`src/rtl/fetch_pkg.sv`:
```
// -----------------------------------------------------------------------------
// fetch_pkg
// Shared types and constants for the instruction-fetch sequencer.
//   state_t   : run-control states (IDLE, RUN, HALTED)
//   br_mode_t : branch condition encodings
//   DEFAULT_HALT_OP : instruction word that stops fetch by default
//   branch_taken()  : evaluates a branch request against its condition
// -----------------------------------------------------------------------------
package fetch_pkg;

  typedef enum logic [1:0] {
    IDLE   = 2'b00,
    RUN    = 2'b01,
    HALTED = 2'b10
  } state_t;

  typedef enum logic [1:0] {
    BR_ALWAYS = 2'b00,
    BR_ZERO   = 2'b01,
    BR_NZERO  = 2'b10,
    BR_NEVER  = 2'b11
  } br_mode_t;

  localparam logic [8:0] DEFAULT_HALT_OP = 9'h1FF;

  // A branch request is taken only when its condition holds; BR_NEVER
  // suppresses the request entirely.
  function automatic logic branch_taken(input logic       branch,
                                        input logic [1:0] br_mode,
                                        input logic       alu_zero);
    logic cond;
    case (br_mode_t'(br_mode))
      BR_ALWAYS: cond = 1'b1;
      BR_ZERO:   cond = alu_zero;
      BR_NZERO:  cond = ~alu_zero;
      default:   cond = 1'b0;
    endcase
    return branch & cond;
  endfunction

endpackage

```
`src/rtl/fetch_sequencer_if.sv`:
```
// -----------------------------------------------------------------------------
// fetch_sequencer_if
// Bundles the decode/ALU control inputs, the ROM return word and the fetch
// outputs of the sequencer.
//   slave  : the sequencer side (takes control + ROM data, drives PC/status)
//   master : the surrounding pipeline/ROM side
// Signals:
//   start, stall, branch, br_mode[1:0], br_rel, alu_zero, target[TGT_W]
//   inst_in[INST_W]   : ROM word for inst_addr
//   inst_addr, prog_ctr[PC_W], instr[INST_W], inst_valid, done,
//   inst_count[CNT_W]
// -----------------------------------------------------------------------------
interface fetch_sequencer_if #(
  parameter int PC_W   = 11,
  parameter int INST_W = 9,
  parameter int TGT_W  = 11,
  parameter int CNT_W  = 16
);

  logic              start;
  logic              stall;
  logic              branch;
  logic [1:0]        br_mode;
  logic              br_rel;
  logic              alu_zero;
  logic [TGT_W-1:0]  target;
  logic [INST_W-1:0] inst_in;

  logic [PC_W-1:0]   inst_addr;
  logic [PC_W-1:0]   prog_ctr;
  logic [INST_W-1:0] instr;
  logic              inst_valid;
  logic              done;
  logic [CNT_W-1:0]  inst_count;

  modport slave (
    input  start, stall, branch, br_mode, br_rel, alu_zero, target, inst_in,
    output inst_addr, prog_ctr, instr, inst_valid, done, inst_count
  );

  modport master (
    output start, stall, branch, br_mode, br_rel, alu_zero, target, inst_in,
    input  inst_addr, prog_ctr, instr, inst_valid, done, inst_count
  );

endinterface

```
`src/rtl/fetch_sequencer_next_pc_calc.sv`:
```
// -----------------------------------------------------------------------------
// next_pc_calc
// Combinational next-PC selection.
//   pc      in  PC_W   current program counter
//   target  in  TGT_W  absolute target (zero-extended) or signed offset
//   br_rel  in  1      1 = PC-relative, 0 = absolute
//   taken   in  1      branch is taken this cycle
//   next_pc out PC_W   selected next PC, modulo 2^PC_W
// TGT_W must not exceed PC_W.
// -----------------------------------------------------------------------------
module next_pc_calc #(
  parameter int PC_W  = 11,
  parameter int TGT_W = 11
) (
  input  logic [PC_W-1:0]  pc,
  input  logic [TGT_W-1:0] target,
  input  logic             br_rel,
  input  logic             taken,
  output logic [PC_W-1:0]  next_pc
);

  logic [PC_W-1:0] tgt_zext;
  logic [PC_W-1:0] tgt_sext;

  // Size-casting a signed operand replicates its sign bit.
  assign tgt_zext = PC_W'(target);
  assign tgt_sext = PC_W'(signed'(target));

  always_comb begin
    // NOTE: every always_comb output gets a default first so no path can
    // leave it unassigned and infer a latch.
    next_pc = pc + PC_W'(1);
    if (taken) begin
      // Adds are PC_W wide, so both directions wrap modulo 2^PC_W.
      next_pc = br_rel ? (pc + tgt_sext) : tgt_zext;
    end
  end

endmodule

```
`src/rtl/fetch_sequencer.sv`:
```
// -----------------------------------------------------------------------------
// fetch_sequencer
// Instruction-fetch sequencer: holds the PC, addresses a combinational
// instruction ROM, applies branches, honours stalls and stops on HALT_OP.
//   clk  in  1   clock, rising edge
//   rst  in  1   asynchronous, active-high reset
//   bus  slave   control inputs, ROM return word and fetch outputs
//                (see fetch_sequencer_if)
// inst_addr/prog_ctr are the PC; instr passes the ROM word straight through,
// so a word is valid in the same cycle as its address.
// -----------------------------------------------------------------------------
module fetch_sequencer
  import fetch_pkg::*;
#(
  parameter int                PC_W       = 11,
  parameter int                INST_W     = 9,
  parameter int                TGT_W      = 11,
  parameter logic [PC_W-1:0]   START_ADDR = '0,
  parameter logic [INST_W-1:0] HALT_OP    = INST_W'(DEFAULT_HALT_OP),
  parameter int                CNT_W      = 16
) (
  input logic              clk,
  input logic              rst,
  fetch_sequencer_if.slave bus
);

  state_t           state;
  logic [PC_W-1:0]  pc;
  logic [PC_W-1:0]  next_pc;
  logic             done_q;
  logic [CNT_W-1:0] count;
  logic             taken;
  logic             is_halt;

  assign taken   = branch_taken(bus.branch, bus.br_mode, bus.alu_zero);
  assign is_halt = (bus.inst_in == HALT_OP);

  next_pc_calc #(
    .PC_W  (PC_W),
    .TGT_W (TGT_W)
  ) u_next_pc (
    .pc      (pc),
    .target  (bus.target),
    .br_rel  (bus.br_rel),
    .taken   (taken),
    .next_pc (next_pc)
  );

  // NOTE: reset is in the sensitivity list so state clears the moment rst
  // rises, not at the next clock edge; inst_valid follows state and drops
  // with it.
  always_ff @(posedge clk or posedge rst) begin
    if (rst) begin
      state  <= IDLE;
      pc     <= START_ADDR;
      done_q <= 1'b0;
      count  <= '0;
    end else begin
      // NOTE: state registers use non-blocking assignments so every branch
      // below sees the pre-edge values of pc/count/state.
      case (state)
        RUN: begin
          // A stall freezes everything, including HALT and branch decisions.
          if (!bus.stall) begin
            if (count != {CNT_W{1'b1}}) count <= count + CNT_W'(1);
            if (is_halt) begin
              // PC stays on the HALT word; halt beats a same-cycle branch.
              state  <= HALTED;
              done_q <= 1'b1;
            end else begin
              pc <= next_pc;
            end
          end
        end
        default: begin
          // IDLE and HALTED both wait for start; start in RUN is ignored.
          if (bus.start) begin
            state  <= RUN;
            pc     <= START_ADDR;
            done_q <= 1'b0;
            count  <= '0;
          end
        end
      endcase
    end
  end

  assign bus.inst_addr  = pc;
  assign bus.prog_ctr   = pc;
  assign bus.instr      = bus.inst_in;
  assign bus.inst_valid = (state == RUN) && !bus.stall;
  assign bus.done       = done_q;
  assign bus.inst_count = count;

endmodule

```
`src/flat_wrapper.sv`:
```
// flat-port wrapper written by rule: the top's interface ports become plain ports
module fetch_sequencer_flat import fetch_pkg::*;
#(
  parameter int                PC_W       = 11,
  parameter int                INST_W     = 9,
  parameter int                TGT_W      = 11,
  parameter logic [PC_W-1:0]   START_ADDR = '0,
  parameter logic [INST_W-1:0] HALT_OP    = INST_W'(DEFAULT_HALT_OP),
  parameter int                CNT_W      = 16
)
  (clk, rst, bus_start, bus_stall, bus_branch, bus_br_mode, bus_br_rel, bus_alu_zero, bus_target, bus_inst_in, bus_inst_addr, bus_prog_ctr, bus_instr, bus_inst_valid, bus_done, bus_inst_count);
  fetch_sequencer_if #(.PC_W(PC_W), .INST_W(INST_W), .TGT_W(TGT_W), .CNT_W(CNT_W)) bus_i ();
  input logic clk;
  input logic rst;
  input wire logic [$bits(bus_i.start)-1:0] bus_start;
  input wire logic [$bits(bus_i.stall)-1:0] bus_stall;
  input wire logic [$bits(bus_i.branch)-1:0] bus_branch;
  input wire logic [$bits(bus_i.br_mode)-1:0] bus_br_mode;
  input wire logic [$bits(bus_i.br_rel)-1:0] bus_br_rel;
  input wire logic [$bits(bus_i.alu_zero)-1:0] bus_alu_zero;
  input wire logic [$bits(bus_i.target)-1:0] bus_target;
  input wire logic [$bits(bus_i.inst_in)-1:0] bus_inst_in;
  output wire logic [$bits(bus_i.inst_addr)-1:0] bus_inst_addr;
  output wire logic [$bits(bus_i.prog_ctr)-1:0] bus_prog_ctr;
  output wire logic [$bits(bus_i.instr)-1:0] bus_instr;
  output wire logic [$bits(bus_i.inst_valid)-1:0] bus_inst_valid;
  output wire logic [$bits(bus_i.done)-1:0] bus_done;
  output wire logic [$bits(bus_i.inst_count)-1:0] bus_inst_count;
  assign bus_i.start = bus_start;
  assign bus_i.stall = bus_stall;
  assign bus_i.branch = bus_branch;
  assign bus_i.br_mode = bus_br_mode;
  assign bus_i.br_rel = bus_br_rel;
  assign bus_i.alu_zero = bus_alu_zero;
  assign bus_i.target = bus_target;
  assign bus_i.inst_in = bus_inst_in;
  assign bus_inst_addr = bus_i.inst_addr;
  assign bus_prog_ctr = bus_i.prog_ctr;
  assign bus_instr = bus_i.instr;
  assign bus_inst_valid = bus_i.inst_valid;
  assign bus_done = bus_i.done;
  assign bus_inst_count = bus_i.inst_count;
  fetch_sequencer #(.PC_W(PC_W), .INST_W(INST_W), .TGT_W(TGT_W), .START_ADDR(START_ADDR), .HALT_OP(HALT_OP), .CNT_W(CNT_W)) u_core (.clk(clk), .rst(rst), .bus(bus_i));
endmodule
```
`config.mk`:
```
export PLATFORM = ihp-sg13g2
export DESIGN_NAME = fetch_sequencer_flat
export DESIGN_NICKNAME = d
export VERILOG_FILES = /design/src/rtl/fetch_pkg.sv /design/src/rtl/fetch_sequencer_if.sv /design/src/rtl/fetch_sequencer_next_pc_calc.sv /design/src/rtl/fetch_sequencer.sv /design/src/flat_wrapper.sv
export SDC_FILE = /design/constraint.sdc
export NUM_CORES = 1
export LEC_CHECK = 0
export ABC_AREA = 1
export BUFFER_PORTS_ARGS = -buffer_cell sg13g2_buf_2
export CAP_MARGIN = 10
export CORE_MARGIN = 20
export CORE_UTILIZATION = 58
export CTS_CLUSTER_DIAMETER = 50
export DETAILED_ROUTE_END_ITERATION = 8
export GPL_TIMING_DRIVEN = 0
export PLACE_DENSITY_LB_ADDON = 0.25
export REMOVE_ABC_BUFFERS = 1
export SLEW_MARGIN = 5
export SYNTH_ARGS = -nofsm -noshare
export SYNTH_HDL_FRONTEND = slang
export SYNTH_HIERARCHICAL = 1
export SYNTH_SLANG_ARGS = --single-unit
export TNS_END_PERCENT = 30
```
`constraint.sdc`:
```
create_clock -name clk -period 4.2 [get_ports clk]
set_clock_uncertainty 0.2 [all_clocks]
set_input_delay 0.21 -clock clk [delete_from_list [all_inputs] [get_ports clk]]
set_output_delay 0.21 -clock clk [all_outputs]
set_load 0.03 [all_outputs]
```
# == Yosys cells after proc, flatten, opt, wreduce, memory -nomap -nowiden ==
# Cells that the tools add are included.
# W data, S select, Z words.
# op_classes
n_reduce_logical,7
add_sub_neg,3
bitwise_logic,2
muxes,19
n_eq_ne,9
# ops
op,count
$mux W11,6
$mux W16,4
$add A16 B1 Y16 const B,1
$ne A16 B16 Y1 const B,1
$add A11 B1 Y11 const B,1
$add A11 B11 Y11,1
$eq A9 B9 Y1 const B,1
$reduce_and A3 Y1,3
$mux W2,4
$eq A2 B1 Y1 const B,2
$mux W1,4
$ne A2 B1 Y1 const B,2
$ne A2 B2 Y1 const B,2
$pmux W1 S3,1
$eq A2 B2 Y1 const B,1
$logic_not A2 Y1,1
$reduce_bool A2 Y1,1
$and A1 B1 Y1,1
$logic_and A1 B1 Y1,1
$logic_not A1 Y1,1
$not A1 Y1,1
# totals
reg_bits,30
inputBits,29
output_inout_bits,49

# == Longest topological paths before layout ==
# Gate-level depths: netlist of run 1.
# depth
word_depth,7
depth_mapped,18
mapped_depth_nobuf,18

# == Modules after synthesis ==
# The synthesis of run 1 kept the hierarchy.
# modules_own_cells
mod,instances,seq_area_each_um2,cells_per_inst,area_each_um2
fetch_sequencer,1,1420.7,216,2884.9
next_pc_calc,1,0.0,137,1200.9

# == Worst setup path before layout of run 1 ==
# OpenSTA, ideal clock, no wires.
# synth_path
path_type,register to register
start,reg u_core.count[0] (netlist: u_core/bus.inst_count[0])
end,reg u_core.count[11] (netlist: u_core/bus.inst_count[11])
period_less_slack_ps,1971
setup_time_ps,120
path_slack_ps,2229
path_stages_with_launch,13
arrival_time_ps,1651
t_required_ps,3880
n_path_buf,1
path_cell_list,dfrbpq_1 -> nand2_2 -> nor3_2 -> nand4_1 -> nor3_2 -> nand4_1 -> nor3_2 -> nand3_1 -> nand2_2 -> nand2_2 -> buf_4 -> nand2_1 -> nand2_1
# synth_between
elab_chain_cells,4
word_cells_on_any_way,7
# synth_rtl
item,line,source
"start, declared",fetch_sequencer.sv:31,logic [CNT_W-1:0] count;
"start signal, assigned",fetch_sequencer.sv:65,if (count != {CNT_W{1'b1}}) count <= count + CNT_W'(1);
$add A16 B1 Y16,fetch_sequencer.sv:65,
$mux W16,fetch_sequencer.sv:65,
$mux W16,fetch_sequencer.sv:64,if (!bus.stall) begin
$mux W16,fetch_sequencer.sv:61,case (state)
# Several ways; a longest one is shown, not always the timed one. The select of a mux whose other input is x is not followed.
# A chain may end at the register's enable or synchronous reset.

# == Worst setup path after layout of run 1 ==
# layout_path
start,reg u_core.count[0] (netlist: u_core/bus.inst_count[0])
end,reg u_core.count[10] (netlist: u_core/bus.inst_count[10])
# The elaborated chain is that of the path after synthesis.

==> results of run 1 <==
cell families after synthesis:
logic type	share of synthesized area, %
AND/OR/NAND/NOR	40.5
buffers and inverters	10.8
AO/OA/AOI/OAI	10.3
flip-flops	34.8
XOR/XNOR	3.55
sequential cells by signal (all words and copies together) (netlist names):
name                   count
u_core/state               2
u_core/bus.inst_addr      11
u_core/bus.inst_count     16
layer usage:
| metal | global-route usage [%] | part of all wire (%) | up-vias |
|---|---|---|---|
| Metal3 | 12.2 | 45 | 54 |
| Metal4 | 0.0608 | 2.6 | 0 |
| Metal1 | - | - | 1284 |
| Metal5 | 0 | 0 | - |
| Metal2 | 20.1 | 52 | 1014 |
area by class of cell:
type	count	area share, %
Clock inverter	3	0.337
Inverter	45	5.05
Clock buffer	9	2.69
Timing Repair Buffer	93	16.8
Multi-Input combinational cell	253	45.8
Sequential cell	29	29.3
power by group:
part           internal [uW]  switching [uW]
logic                    141             237
clock network           80.2            63.8
registers                445            50.7
placed cells by master, fill, tap and decap left out, drive strengths merged:
master,n
nand4,4
or2,2
nand2,100
a221oi,3
nor3,17
a21oi,10
nor2,38
inv,48
a21o,1
a22oi,5
xor2,5
and2,1
nor2b,6
nand2b,7
dfrbpq,29
nand3,26
xnor2,5
buf,102
o21ai,23
critical path, stage by stage, from the launching register on:
cell and delay [ps]:
dfrbpq_1 240, nand2_2 90, nor3_2 130, nand4_1 220, nor3_2 160, nand4_1 230, nor3_2 200, nand3_1 180
nand2_2 80, buf_1 180, buf_1 210, nand3_1 120, nand2_1 60
worst paths after layout:
kind                                                 startpoint                               endpoint  slack [ps]  cells past startpoint
max                        u_core/bus.inst_count[0]$_DFFE_PP0P_  u_core/bus.inst_count[10]$_DFFE_PP0P_        1780                     12
max reg2reg                u_core/bus.inst_count[0]$_DFFE_PP0P_  u_core/bus.inst_count[10]$_DFFE_PP0P_        1780                     12
min in group asynchronous                                   rst  u_core/bus.inst_count[10]$_DFFE_PP0P_         230                      3
max in group asynchronous                                   rst    u_core/bus.inst_addr[5]$_DFFE_PP0P_        3240                      4
min reg2reg                         u_core/state[0]$_DFFE_PP0P_            u_core/state[0]$_DFFE_PP0P_         110                      2
min                                              bus_inst_in[7]            u_core/state[1]$_DFFE_PP0P_          70                      4
synth_stat cells:
| library cell | count |
|---|---|
| a21o_1 | 1 |
| nand2_1 | 91 |
| nor2_2 | 3 |
| xor2_1 | 5 |
| and2_1 | 1 |
| dfrbpq_1 | 29 |
| buf_2 | 1 |
| a221oi_1 | 3 |
| nor2_1 | 35 |
| nand2_2 | 9 |
| inv_1 | 45 |
| nand3_1 | 26 |
| nor3_1 | 13 |
| nand2b_1 | 7 |
| nor2b_1 | 5 |
| buf_1 | 24 |
| a21oi_2 | 2 |
| xnor2_1 | 5 |
| buf_4 | 1 |
| or2_1 | 2 |
| o21ai_1 | 23 |
| nor3_2 | 4 |
| a21oi_1 | 8 |
| nand4_1 | 4 |
| a22oi_1 | 5 |
| nor2b_2 | 1 |
stage by stage:
| stage | total power [uW] | worst slack, ps | instances | cell area [sq um] |
|---|---|---|---|---|
| CTS | 1020 | 1830 | 432 | 4850 |
| global route | 1080 | 1590 | 432 | 4850 |
| detailed placement | 879 | 1830 | 420 | 4700 |
| finish | 1020 | 1780 | 432 | 4850 |
| global placement | 862 | 1920 | 404 | 4590 |
| floorplan | 744 | 2150 | 327 | 3890 |
==> results.txt, run 1 <==
Status - finished, final reports clean
Layout net count - 460
Fill cell count - 349
Count of distinct cell types in the synthesized netlist - 26
Via-per-instance ratio - 5.44
Clock root buffer - buf_4
Post-route antenna net violation count - 0
Worst hold path type - in -> reg
CTS tree - done
Synth warn - 5
F_max - 0.413 GHz
Worst Max-Slew Pin Slew - 343 ps
Relative slew slack - 86.3%
CP arrival - 2320 ps
CTS buffer count - 9
Routability cong. - 0.611
Total gr overflow - 0
Starting DRT DRC Count - 103
Tap cells - 0
Pins Over Slew Limit - 0
WL Metal3 - 3940 um
Num Clock Sinks - 29
Post-synthesis sequential area ratio - 34.8%
Core area - 6630 sq um
DR WL/cell - 20.1 um
Area grow syn2layout - 18.7%
Die Width - 124 um
Max-fanout violation count - 0
CP Capture Type - register
Ant. Diodes - 0
Wire length on Metal4 - 222 um
Port bufs - 77
Pleak - 0.136 uW
Reg area - 1420 sq um
RSZ-0062 raised after global routing - no
CTS HTree Levels - 3
CP required - 4100 ps
Post-layout min period - 2420 ps
Critical path launch point type - register
Clock transition at path regs - 40 ps
Initial antenna violation count - 0
Vias in the first global route - 2,345
Boundary pin count - 78
Yosys reg bits - 29
Max capacitance violation total - 0
Max clock buf depth - 2
Setup TNS - 0 ps
Routed vias - 2,352
Insertion delay to the later sink of the worst-skew pair - 210 ps
Chip height - 124 um
Post-Synthesis Cell Area - 4090 sq um
FP Rows - 21
DP HPWL - 7180 um
Synth top area share - 34.8%
Fraction of layout cells with a size suffix above 1 - 24.3%
Largest net degree at the start of global routing - 9
Post-CTS Resized - 0
Kind of critical path - reg -> reg
Final WL - 8670 um
Final Hold Viols - 0
Final Setup Violations - 0
Yosys top cell by area - dfrbpq_1
Syn avg cell area - 11.6 sq um
First-pass GRT wire length - 14,100 um
Post-CTS Hold Fix Bufs - 0
PD cells - 210 nW/um^2
Metal2 WL - 4510 um
Die area - 15,400 sq um
DRC viols - 0
Largest fanout on the critical path - 8
Iteration count of the initial detailed-routing pass - 4
Setup bufs post-CTS - 0
Max rail drop VDD - 0.00248 V
Worst hold margin - 72.7 ps
Main area contributors after synthesis - dfrbpq_1, nand2_1, nor2_1
Gr usage total - 7.84%
Final period utilization - 57.6%
Mapped Cells - 353
Initial Util - 61.6%
Area of the multi-input gates - 2220 sq um
Fin util - 73.2%
No activity file was read; power rests on OpenSTA's default activity.
==> run 2, diff against run 1 <==
CORE_UTILIZATION = 53   (was 58)
clock period = 2.37 ns   (was 4.2 ns; I/O delays follow)
==> run 2 against run 1 <==
Largest power group unchanged. Final cell count grew 3.2%. Total power increased by 78%. Non-clock buffer count up 14. Critical path type unchanged. Clock power rose by 78%. Critical path depth grew 2. Wire length is 3.4% higher. Clock-buffer cell count unchanged. Global-route usage is 0.20 points lower. Highest routed layer unchanged. Sequential share of layout area shrank 1.0 points.
==> results.txt, run 2 (same netlist as run 1, synthesis figures left out) <==
Wire length on Metal4 - 177 um (-20%)
Port bufs - 77 (unchanged)
Max capacitance violation total - 0 (unchanged)
Ant. Diodes - 0 (unchanged)
FP Rows - 22 (+4.8%)
DR WL/cell - 20.1 um (+0.19%)
Via-per-instance ratio - 5.30 (-2.6%)
Final period utilization - 95.6% (+38 points)
CTS buffer count - 9 (unchanged)
Hold Crit Start - bus_target[6]
Final Setup Violations - 0 (unchanged)
Max-fanout violation count - 0 (unchanged)
Die Width - 128 um (+3.1%)
Cell at the slowest stage of the critical path - dfrbpq_1
WL Metal3 - 4010 um (+1.8%)
CP Cell Sequence - nand2_2, nor3_2, nand4_1, nor3_2, nand4_1, nor3_2, nand3_1, nand2_2, buf_2, nand2_2, buf_2, buf_2, nand2_1, nand2_1
CP Capture Type - register
Setup TNS - 0 ps (unchanged)
Clock transition at path regs - 40 ps (about the same)
Total power - 1810 uW (+78%)
Initial antenna violation count - 0 (unchanged)
Relative slew slack - 87.3% (+0.96 points)
Area grow syn2layout - 22.9%
Routability cong. - 0.603 (-1.3%)
Chip height - 128 um (+3.1%)
CP arrival - 2160 ps (-160 ps)
Post-layout min period - 2270 ps (-155 ps)
DP HPWL - 7140 um (-0.53%)
Fill cell count - 406 (+16%)
Critical path launch point type - register
Gr usage total - 7.63% (-0.20 points)
Crit-path max cell delay - 230 ps (about the same)
Cell Count Post-Placement - 420 (unchanged)
Metal2 WL - 4780 um (+6.0%)
Total gr overflow - 0 (unchanged)
Status - finished, final reports clean
Insertion delay to the later sink of the worst-skew pair - 210 ps (about the same)
CP required - 2260 ps (-1840 ps)
Flop-to-flop setup slack - 100 ps (-1670 ps)
Largest fanout on the critical path - 8 (unchanged)
Routed vias - 2,365 (+0.55%)
CTS HTree Levels - 3 (unchanged)
Vias in the first global route - 2,318 (-1.2%)
Boundary pin count - 78 (unchanged)
Most common cell after layout, fill and taps aside - nand2_1
Setup Slack @ Placement - -153 ps (-1980 ps)
Final WL - 8970 um (+3.4%)
F_max - 0.441 GHz (+6.9%)
Worst r2r src - u_core/bus.inst_count[0]$_DFFE_PP0P_
Worst hold path type - in -> reg
Max clock buf depth - 2 (unchanged)
Tap cells - 0 (unchanged)
Die area - 16,300 sq um (+6.3%)
Layout Cells excl Fill - 446 (+3.2%)
Commonest cells after routing, fill and taps aside - nand2_1, buf_2, inv_1
Fraction of layout cells with a size suffix above 1 - 24.2% (-0.090 points)
Pins Over Slew Limit - 0 (unchanged)
Max rail drop VDD - 0.0112 V (+350%)
Initial Util - 56.2% (-5.4 points)
CTS tree - done
Pleak - 0.161 uW (+19%)
FF-to-FF End - u_core/bus.inst_count[5]$_DFFE_PP0P_
Reg2Reg Depth - 14 (+2)
Core area - 7260 sq um (+9.6%)
Num Clock Sinks - 29 (unchanged)
Post-route antenna net violation count - 0 (unchanged)
Hold Crit Endpoint - u_core/bus.inst_addr[6]$_DFFE_PP0P_
Iteration count of the initial detailed-routing pass - 4 (unchanged)
Kind of critical path - reg -> reg
Final Hold Viols - 0 (unchanged)
Largest register FFs - 16 (unchanged)
DRC viols - 0 (unchanged)
Starting DRT DRC Count - 111 (+7.8%)
First-pass GRT wire length - 14,300 um (+1.4%)
Highest Signal Layer - Metal4
Largest net degree at the start of global routing - 9 (unchanged)
Layout net count - 474 (+3.0%)
Post-route worst setup slack - 105 ps (-1670 ps)
Clock root buffer - buf_4
Worst Hold Path Cells - 5 (+1)
PD cells - 361 nW/um^2 (+72%)
Worst Max-Slew Pin Slew - 319 ps (-24.0 ps)
Fin util - 69.1% (-4.0 points)
run 2: cell types whose count changed in the layout (fill, tap and decap cells not counted):
cell           delta
dlygate4sd3_1     +7
buf_1             +4
buf_2             +3
run 2: cell type report:
cell class / instances / area [sq um] / share of cell area (%)
sequential: 29 / 1420 / 28.3
multi-input combinational: 253 / 2220 / 44.3
timing repair buffer: 107 / 985 / 19.6
clock buffer: 9 / 131 / 2.60
clock inverter: 3 / 16.3 / 0.325
inverter: 45 / 245 / 4.88
run 2: power breakdown:
group | internal, uW | switching (uW)
Combinational | 256 | 420
Clock | 142 | 115
Sequential | 789 | 88.4
Total | 1190 | 623
run 2: how the worst max path moves through the flow:
stage | startpoint | endpoint | slack (ps) | cells after the start
finish | u_core/bus.inst_count[0]$_DFFE_PP0P_ | u_core/bus.inst_count[5]$_DFFE_PP0P_ | 100 | 14
global route | u_core/bus.inst_count[0]$_DFFE_PP0P_ | u_core/bus.inst_count[5]$_DFFE_PP0P_ | -20 | 14
CTS | u_core/bus.inst_count[0]$_DFFE_PP0P_ | u_core/bus.inst_count[5]$_DFFE_PP0P_ | 20 | 14
detailed placement | u_core/bus.inst_count[0]$_DFFE_PP0P_ | u_core/bus.inst_count[10]$_DFFE_PP0P_ | -150 | 14
global placement | u_core/bus.inst_count[0]$_DFFE_PP0P_ | u_core/bus.inst_count[15]$_DFFE_PP0P_ | 70 | 11
floorplan | u_core/bus.inst_count[0]$_DFFE_PP0P_ | u_core/bus.inst_count[15]$_DFFE_PP0P_ | 320 | 11
run 2: stage by stage:
step	hold WS, ps	instance area [sq um]
after floorplan	37.0	3890
after global routing	38.9	5020
final	34.3	5020
after global placement	92.9	4590
after detailed placement	111	4700
after CTS	28.5	5000
run 2: what timing repair did:
action | CTS | global route
endpoints found under the setup margin | 8 | 14
setup buffers | 4 | 3
hold buffers | 7 | 0
pin swaps | 4 | 3
resized for setup | 1 | 2
hold endpoints to repair | 7 | 0
run 2: worst max-delay path, delay by kind of cell, from the launching register on:
family,cells,cell delay [ps]
buffers and inverters,3,410
DFF,1,230
and+or+nand+nor,11,1300
run 2: routing by layer:
| metal | global-route usage (%) | vias to the layer above |
|---|---|---|
| Metal1 | - | 1314 |
| Metal2 | 19.0 | 1011 |
| Metal3 | 12.3 | 40 |
| Metal4 | 0 | 0 |
| Metal5 | 0 | - |
==> run 3, diff against run 2 <==
CORE_UTILIZATION = 40   (was 53)
==> run 3 against run 2 <==
Final area grew 0.40%. Worst hold slack lost 24 ps. Final cell count increased by 0.67%. Sequential share of layout area fell by 0.11 points. Register-to-register slack gained 40 ps. Total power up 0.17%. Critical path type unchanged. Largest cell class unchanged.
==> results.txt, run 3 (same netlist as run 1, synthesis figures left out) <==
Final WL - 9190 um (+2.5%)
Clock root buffer - buf_4
Worst Hold Path Cells - 5 (unchanged)
Final Hold Viols - 0 (unchanged)
CTS tree - done
WL Metal3 - 4210 um (+5.0%)
CP Capture Type - register
Largest register FFs - 16 (unchanged)
Chip height - 141 um (+10%)
Total power - 1810 uW (+0.17%)
Insertion delay to the later sink of the worst-skew pair - 210 ps (about the same)
Worst Max-Slew Pin Slew - 351 ps (+32.6 ps)
Metal2 WL - 4790 um (+0.19%)
Final period utilization - 93.9% (-1.7 points)
Relative slew slack - 86.0% (-1.3 points)
Fill cell count - 644 (+59%)
Ant. Diodes - 0 (unchanged)
Pins Over Slew Limit - 0 (unchanged)
Post-layout min period - 2230 ps (-40.0 ps)
Pleak - 0.321 uW (+99%)
Boundary pin count - 78 (unchanged)
Die area - 19,900 sq um (+22%)
Tap cells - 0 (unchanged)
Largest fanout on the critical path - 8 (unchanged)
Kind of critical path - reg -> reg
Via-per-instance ratio - 5.30 (about the same)
Setup TNS - 0 ps (unchanged)
Worst r2r src - u_core/bus.inst_count[0]$_DFFE_PP0P_
Top delay family on crit path - simple AND/OR/NAND/NOR gates
Max-fanout violation count - 0 (unchanged)
Commonest cells after routing, fill and taps aside - nand2_1, buf_2, inv_1
Routability cong. - 0.595 (-1.2%)
Initial Util - 41.2% (-15 points)
Setup Slack @ Placement - 6.26 ps (+160 ps)
Max clock buf depth - 2 (unchanged)
Max rail drop VDD - 0.00412 V (-63%)
F_max - 0.449 GHz (+1.8%)
Flop-to-flop setup slack - 140 ps (+40 ps)
FP Rows - 26 (+18%)
Starting DRT DRC Count - 136 (+23%)
Vias in the first global route - 2,380 (+2.7%)
CTS HTree Levels - 3 (unchanged)
Port bufs - 77 (unchanged)
Layout net count - 477 (+0.63%)
Buf/Inv on CP - 3 (unchanged)
Initial antenna violation count - 0 (unchanged)
Final Setup Violations - 0 (unchanged)
Gr usage total - 6.40% (-1.2 points)
Layout Cells excl Fill - 449 (+0.67%)
Total gr overflow - 0 (unchanged)
Most common cell after layout, fill and taps aside - nand2_1
Largest net degree at the start of global routing - 9 (unchanged)
CTS buffer count - 9 (unchanged)
Core area - 9910 sq um (+36%)
Max capacitance violation total - 0 (unchanged)
Post-route antenna net violation count - 0 (unchanged)
Hold Crit Endpoint - u_core/bus.inst_addr[4]$_DFFE_PP0P_
Status - finished, final reports clean
Num Clock Sinks - 29 (unchanged)
Cell Count Post-Placement - 422 (+0.48%)
Worst hold path type - in -> reg
DR WL/cell - 20.5 um (+1.8%)
Area grow syn2layout - 23.4%
Crit-path max cell delay - 240 ps (about the same)
Wire length on Metal4 - 194 um (+9.6%)
FF-to-FF End - u_core/bus.inst_count[15]$_DFFE_PP0P_
Critical path launch point type - register
Cell at the slowest stage of the critical path - dfrbpq_1
First-pass GRT wire length - 14,500 um (+1.1%)
Post-route worst setup slack - 145 ps (+40.0 ps)
DP HPWL - 7310 um (+2.4%)
CP arrival - 2120 ps (-40 ps)
Reg2Reg Depth - 14 (unchanged)
Iteration count of the initial detailed-routing pass - 4 (unchanged)
Routed vias - 2,381 (+0.68%)
Worst hold margin - 10.3 ps (-24.0 ps)
DRC viols - 0 (unchanged)
Hold Crit Start - bus_target[4]
Clock transition at path regs - 40 ps (about the same)
CP required - 2270 ps (about the same)
CP Cell Sequence - nand2_2, nor3_2, nand4_1, nor3_2, nand4_1, buf_2, nor3_2, nand3_1, nand2_2, buf_2, nand2_2, buf_1, nand2_1, nand2_1
Fraction of layout cells with a size suffix above 1 - 23.8% (-0.38 points)
Die Width - 141 um (+10%)
PD cells - 360 nW/um^2 (-0.23%)
Highest Signal Layer - Metal4
## run 3: repair_timing
action | in CTS | in global routing
hold buffers | 7 | 0
pin swaps | 1 | 5
setup endpoints to repair | 1 | 16
setup buffers | 1 | 7
endpoints found under the hold margin | 6 | 0
gates resized for setup | 0 | 1
## run 3: where the power goes
part | total [uW] | switching (uW) | internal, uW
clock | 258 | 115 | 142
sequential | 878 | 88.7 | 789
combinational | 678 | 422 | 256
total | 1810 | 626 | 1190
## run 3: tightest hold or removal path, cell delays in order
cell and delay (ps):
buf_2 70, nand2_1 40, nand3_1 70, inv_1 40, o21ai_1 50
## run 3: area by class of cell
class,instances,area (sq um),share of cell area (%)
multi-input cells,253,2220,44.1
repair buffers,110,1010,19.9
flip-flops and latches,29,1420,28.2
clock inverters,3,16.3,0.324
clock buffers,9,131,2.59
inverters,45,245,4.86
## run 3: routing by layer
metal	GRT usage, %	up-vias
Metal1	-	1319
Metal5	0	-
Metal3	10.3	32
Metal2	15.9	1030
Metal4	0	0
## run 3: worst max-delay path by stage
stage	from	end	slack, ps	cells after the start
detailed placement	u_core/bus.inst_count[0]$_DFFE_PP0P_	u_core/bus.inst_count[3]$_DFFE_PP0P_	6	13
floorplan	u_core/bus.inst_count[0]$_DFFE_PP0P_	u_core/bus.inst_count[15]$_DFFE_PP0P_	320	11
finish	u_core/bus.inst_count[0]$_DFFE_PP0P_	u_core/bus.inst_count[15]$_DFFE_PP0P_	140	14
global placement	u_core/bus.inst_count[0]$_DFFE_PP0P_	u_core/bus.inst_count[15]$_DFFE_PP0P_	40	11
CTS	u_core/bus.inst_count[0]$_DFFE_PP0P_	u_core/bus.inst_count[3]$_DFFE_PP0P_	40	13
global route	u_core/bus.inst_count[0]$_DFFE_PP0P_	u_core/bus.inst_count[3]$_DFFE_PP0P_	-7	14
## run 3: through the flow
stage	area, sq um	util [%]
after floorplan	3890	-
after global placement	4590	46.3
after detailed placement	4720	47.6
after CTS	4990	50.3
after global routing	5040	50.9
final	5040	50.9
